[config.mk]
export PLATFORM = ihp-sg13g2
export DESIGN_NAME = kmeans_iter_ctrl
export DESIGN_NICKNAME = d
export VERILOG_FILES = /design/src/rtl/kmeans_iter_ctrl.sv
export SDC_FILE = /design/constraint.sdc
export NUM_CORES = 1
export LEC_CHECK = 0
export BUFFER_PORTS_ARGS = -buffer_cell sg13g2_buf_4
export CORE_MARGIN = 20
export CORE_UTILIZATION = 52
export CTS_CLUSTER_DIAMETER = 40
export DETAILED_ROUTE_END_ITERATION = 6
export PLACE_DENSITY_LB_ADDON = 0.2
export SLEW_MARGIN = 10
export SYNTH_ARGS = -nofsm -noshare
export SYNTH_HDL_FRONTEND = slang
export SYNTH_SLANG_ARGS = --single-unit
[constraint.sdc]
create_clock -name clk -period 1.69 [get_ports clk]
set_clock_uncertainty 0.15 [all_clocks]
set_input_delay 0.338 -clock clk [delete_from_list [all_inputs] [get_ports clk]]
set_output_delay 0.338 -clock clk [all_outputs]
set_load 0.1 [all_outputs]
[src/rtl/kmeans_iter_ctrl.sv]
// Iteration controller for the k=2, n=2 k-means datapath: runs classification
// passes, reads back sums/counts, divides out new centroids, repeats until stable.
module kmeans_iter_ctrl #(
  parameter int data_width    = 16,
  parameter int acc_sum_width = 24,
  parameter int cnt_width     = 9,
  parameter int max_iter      = 16,
  parameter int iter_width    = 5
) (
  input  logic                     clk,
  input  logic                     rst,
  input  logic                     start,
  output logic                     busy,
  output logic                     done,
  output logic                     converged,
  output logic [iter_width-1:0]    iter_count,
  output logic                     kmeans_rst,
  input  logic                     kmeans_rdy,
  output logic                     class_en,
  input  logic                     class_done,
  output logic                     bck_rd,
  output logic                     bck_rd_addr,
  input  logic [acc_sum_width-1:0] sum_d0,
  input  logic [acc_sum_width-1:0] sum_d1,
  input  logic [cnt_width-1:0]     k0_count,
  input  logic [cnt_width-1:0]     k1_count,
  input  logic [data_width-1:0]    k0_0,
  input  logic [data_width-1:0]    k0_1,
  input  logic [data_width-1:0]    k1_0,
  input  logic [data_width-1:0]    k1_1,
  output logic [data_width-1:0]    k0_0_n,
  output logic [data_width-1:0]    k0_1_n,
  output logic [data_width-1:0]    k1_0_n,
  output logic [data_width-1:0]    k1_1_n,
  output logic                     up_centroids,
  output logic [3:0]               fsm_state
);

  typedef enum logic [3:0] {
    IDLE     = 4'd0,
    KRST     = 4'd1,
    WAIT_RDY = 4'd2,
    CLASS    = 4'd3,
    READ     = 4'd4,
    DIV      = 4'd5,
    UPDATE   = 4'd6,
    CHECK    = 4'd7,
    DONE     = 4'd8
  } state_t;

  localparam int bit_w = $clog2(acc_sum_width);
  localparam logic [bit_w-1:0] last_bit = bit_w'(acc_sum_width - 1);

  state_t                   state;
  logic [1:0]               rd_cnt;
  logic [1:0]               div_idx;
  logic                     div_run;
  logic [bit_w-1:0]         bit_cnt;
  logic [acc_sum_width-1:0] sums [4];
  logic [cnt_width-1:0]     cnt0, cnt1;
  logic [acc_sum_width-1:0] quo, quo_nx;
  logic [cnt_width-1:0]     rem, rem_nx;
  logic [cnt_width:0]       rem_shift;
  logic [data_width-1:0]    res [4];
  logic [cnt_width-1:0]     divisor;
  logic [data_width-1:0]    cur;
  logic [data_width-1:0]    res_val;
  logic                     div_fin;
  logic                     all_same;

  assign fsm_state = state;
  assign k0_0_n = res[0];
  assign k0_1_n = res[1];
  assign k1_0_n = res[2];
  assign k1_1_n = res[3];

  // One restoring-division step; a zero divisor finishes in the load cycle
  // and keeps the current centroid.
  always_comb begin
    divisor   = div_idx[1] ? cnt1 : cnt0;
    cur       = k0_0;
    rem_shift = {rem, quo[acc_sum_width-1]};
    rem_nx    = rem_shift[cnt_width-1:0];
    quo_nx    = {quo[acc_sum_width-2:0], 1'b0};
    case (div_idx)
      2'd0: cur = k0_0;
      2'd1: cur = k0_1;
      2'd2: cur = k1_0;
      default: cur = k1_1;
    endcase
    if (rem_shift >= {1'b0, divisor}) begin
      rem_nx = cnt_width'(rem_shift - {1'b0, divisor});
      quo_nx = {quo[acc_sum_width-2:0], 1'b1};
    end
    div_fin = div_run ? (bit_cnt == last_bit) : (divisor == '0);
    res_val = div_run ? quo_nx[data_width-1:0] : cur;
  end

  always_ff @(posedge clk) begin
    if (rst) begin
      state        <= IDLE;
      busy         <= 1'b0;
      done         <= 1'b0;
      converged    <= 1'b0;
      iter_count   <= '0;
      kmeans_rst   <= 1'b0;
      class_en     <= 1'b0;
      bck_rd       <= 1'b0;
      bck_rd_addr  <= 1'b0;
      up_centroids <= 1'b0;
      rd_cnt       <= '0;
      div_idx      <= '0;
      div_run      <= 1'b0;
      bit_cnt      <= '0;
      quo          <= '0;
      rem          <= '0;
      cnt0         <= '0;
      cnt1         <= '0;
      all_same     <= 1'b0;
      for (int i = 0; i < 4; i++) begin
        sums[i] <= '0;
        res[i]  <= '0;
      end
    end else begin
      case (state)
        IDLE: begin
          if (start) begin
            iter_count <= '0;
            converged  <= 1'b0;
            busy       <= 1'b1;
            kmeans_rst <= 1'b1;
            state      <= KRST;
          end
        end
        KRST: begin
          kmeans_rst <= 1'b0;
          state      <= WAIT_RDY;
        end
        WAIT_RDY: begin
          if (kmeans_rdy) begin
            class_en <= 1'b1;
            state    <= CLASS;
          end
        end
        CLASS: begin
          if (class_done) begin
            class_en    <= 1'b0;
            iter_count  <= iter_count + iter_width'(1);
            bck_rd      <= 1'b1;
            bck_rd_addr <= 1'b0;
            rd_cnt      <= '0;
            state       <= READ;
          end
        end
        READ: begin
          rd_cnt <= rd_cnt + 2'd1;
          case (rd_cnt)
            2'd0: begin
              sums[0]     <= sum_d0;
              sums[1]     <= sum_d1;
              bck_rd_addr <= 1'b1;
            end
            2'd1: begin
              sums[2] <= sum_d0;
              sums[3] <= sum_d1;
            end
            2'd2: begin
              cnt0 <= k0_count;
              cnt1 <= k1_count;
            end
            default: begin
              bck_rd      <= 1'b0;
              bck_rd_addr <= 1'b0;
              div_idx     <= '0;
              div_run     <= 1'b0;
              state       <= DIV;
            end
          endcase
        end
        DIV: begin
          if (div_fin) begin
            res[div_idx] <= res_val;
            div_run      <= 1'b0;
            div_idx      <= div_idx + 2'd1;
            if (div_idx == 2'd3) begin
              up_centroids <= 1'b1;
              state        <= UPDATE;
            end
          end else if (!div_run) begin
            quo     <= sums[div_idx];
            rem     <= '0;
            bit_cnt <= '0;
            div_run <= 1'b1;
          end else begin
            quo     <= quo_nx;
            rem     <= rem_nx;
            bit_cnt <= bit_cnt + bit_w'(1);
          end
        end
        UPDATE: begin
          // Current centroids are still the pre-update values in this cycle.
          up_centroids <= 1'b0;
          all_same     <= (res[0] == k0_0) && (res[1] == k0_1) &&
                          (res[2] == k1_0) && (res[3] == k1_1);
          state        <= CHECK;
        end
        CHECK: begin
          if (all_same) begin
            converged <= 1'b1;
            done      <= 1'b1;
            state     <= DONE;
          end else if (iter_count == iter_width'(max_iter)) begin
            converged <= 1'b0;
            done      <= 1'b1;
            state     <= DONE;
          end else begin
            kmeans_rst <= 1'b1;
            state      <= KRST;
          end
        end
        DONE: begin
          done  <= 1'b0;
          busy  <= 1'b0;
          state <= IDLE;
        end
        default: state <= IDLE;
      endcase
    end
  end

endmodule

==> metrics.csv <==
metric,value,unit
Vias/cell,5.88,
Cells after DPL,1902,
RSZ-0062 raised after global routing,true,
Routed Metal2 length,30500,um
total congestion overflow,0,
routed len/inst,28.2,um
Worst-Skew Late Latency,0.33,ns
largest cells by area after synthesis,"dfrbpq_1 (50%), nand2_1 (7.5%), mux4_1 (6.5%)",
"Hold Violations, Final",0,
crit end category,flip-flop,
number of global-route vias before repair,12100,
"Top FF cell, synth",dfrbpq_1,
final instance area,34100,um2
Required @ worst endpoint,1.74,ns
status,"complete, but fails checks",
top cell type's share of synthesized area,50.4,%
Total Power,0.0180,W
WS Path Type,reg -> reg,
P_leak,927,nW
CTS sink cnt,241,
Finished Layout Cells,2037,
DRC,0,
failing checks,negative setup slack,
initial DRC count,745,
synthesized instance count,1371,
Worst-Margin Slew,0.315,ns
Initial DRT Pass Iterations,5,
HPWL after DPL,43300,um
pins over their fanout limit,0,
P&R area growth vs syn,45.3,%
CP Launch Type,flip-flop,
synth unique cells,41,
Peak supply drop,11.0,mV
Final nets,2128,
Tot GR Track Use,11.5,%
htree depth,3,
initial antenna violation count,0,
CP arrival,1.87,ns
syn avg cell area,17.1,um2
Slew HR,87.4,%
TritonCTS clock tree,done,
max-cap violations,0,
final hold slack,0.0372,ns
cts bufs inserted,58,
Final WS setup,-0.133,ns
Hold WC Path Type,in -> reg,
core area,44000,um2
"CTS clk-pin slew, worst paths",0.02,ns
post-synthesis sequential area ratio,50.4,%
Longest Clk Path Bufs,3,
Die Height,252,um
share of cells above drive strength 1,24.8,%
final worst path period need,1.82,ns
pwr/cell area,527,nW/um2
Site Rows,55,
Initial Util,53.3,%
synthesized flop and latch total,241,
Synth area leader,dfrbpq_1,
root buf cell,buf_8,
"antenna viol nets, final",0,
Horiz. Die Dim,252,um
Tcrit/Tclk final,108,%
largest net degree at the start of global routing,9,
warnings from Yosys,1,
Max Fclk,548,MHz
"top cells by count, synth","dfrbpq_1 (241), nand2_1 (241), a21oi_1 (140)",
"Cell Area, Placed",28900,um2
final wirelength,57400,um
Crit Path Max Fanout,6,
GPL Wtd Cong,0.577,
tap cells,0,
Mapped Area,23400,um2
# IOs,216,
IO Port Bufs,215,
final setup vio count,93,
routed wl Metal3,24200,um
fin. max-slew vios,0,
ant diodes,0,
Metal4 wire len,2690,um
die area,63700,um2
global-route wire length before repair,86800,um
vias,11975,
[layout make-up]
type / instances / area, um2
Clock buffer: 86 / 3440
Clock inverter: 18 / 129
Fill cell: 1755 / 9940
Inverter: 70 / 394
Multi-Input combinational cell: 934 / 10500
Sequential cell: 241 / 11800
Tie cell: 241 / 1750
Timing Repair Buffer: 447 / 6050
[cells in the final DEF, fill, tap and decap left out, types with 36 or more instances in the layout]
master,netlist,layout
tiehi,1,241
nand3_1,71,71
buf_16,1,87
xnor2_1,74,74
dfrbpq_1,241,234
a22oi_1,61,61
nor2_1,66,57
o21ai_1,73,73
a21oi_1,140,91
buf_4,10,218
buf_2,25,36
inv_1,68,74
nand2_1,241,228
mux4_1,40,40
a21oi_2,1,50
buf_8,6,40
buf_1,83,151
[critical path, cell delays in order (launching register included)]
cell and delay [ns]:
dfrbpq_2 0.21, buf_2 0.11, nand3b_1 0.11, a21o_1 0.15, nand3_1 0.06, buf_1 0.07, buf_1 0.09, a221oi_1 0.08
nor4_1 0.21, xor2_1 0.20, mux2_1 0.19, nand2b_1 0.08
[sequential cells by signal, indices dropped and copies added (netlist names), 5 cells and up, named ones only]
name	flops
res	64
rem	9
cnt0	9
sums	96
bit_cnt	5
quo	24
iter_count	5
cnt1	9
[metrics by stage]
step	utilization (%)	setup TNS, ns	setup WS, ns
4_1_cts	76.0	-5.21	-0.116
3_3_place_gp	65.7	-3.32	-0.308
5_1_grt	77.4	-15.05	-0.215
3_5_place_dp	65.7	-7.95	-0.234
2_1_floorplan	-	-0.683	-0.0763
6_report	77.4	-5.85	-0.133
[where the power goes]
group	total [W]	internal, W	switching [W]
registers	0.00794	0.00788	0.0000547
clock network	0.00885	0.00647	0.00238
logic	0.00117	0.000475	0.000692
total	0.0180	0.0148	0.00313
[cells by family after synthesis]
| logic type | count (synthesis) | share of synthesized area (%) |
|---|---|---|
| AOI/OAI and AO/OA | 291 | 12.1 |
| xor gates and xnor gates | 77 | 4.77 |
| buffers and inverters | 195 | 6.61 |
| DFF | 241 | 50.4 |
| muxes | 59 | 8.07 |
| other | 1 | 0.0310 |
| and+or+nand+nor | 507 | 18.1 |
[worst paths after layout]
path	to	start	slack (ns)	cells after the start
worst min-delay path	cnt0[3]	k0_count[3]	0.04	3
worst max register to register	rem[7]	div_idx[1]	-0.13	11
worst min register to register	busy	busy	0.13	2
worst max-delay path	rem[7]	div_idx[1]	-0.13	11
[what timing repair did]
action	CTS	global route
pin swaps	25	50
hold buffers	0	1
resized for setup	110	69
setup endpoints to repair	100	111
endpoints found under the hold margin	0	1
setup buffers	25	18
[routing by layer]
metal	up-vias	global-route usage, %	share of wire [%]
Metal2	5572	29.5	53
Metal5	-	0	0
Metal1	6013	-	-
Metal4	0	0.339	4.7
Metal3	390	17.5	42
(Power assumes the default switching activity.)
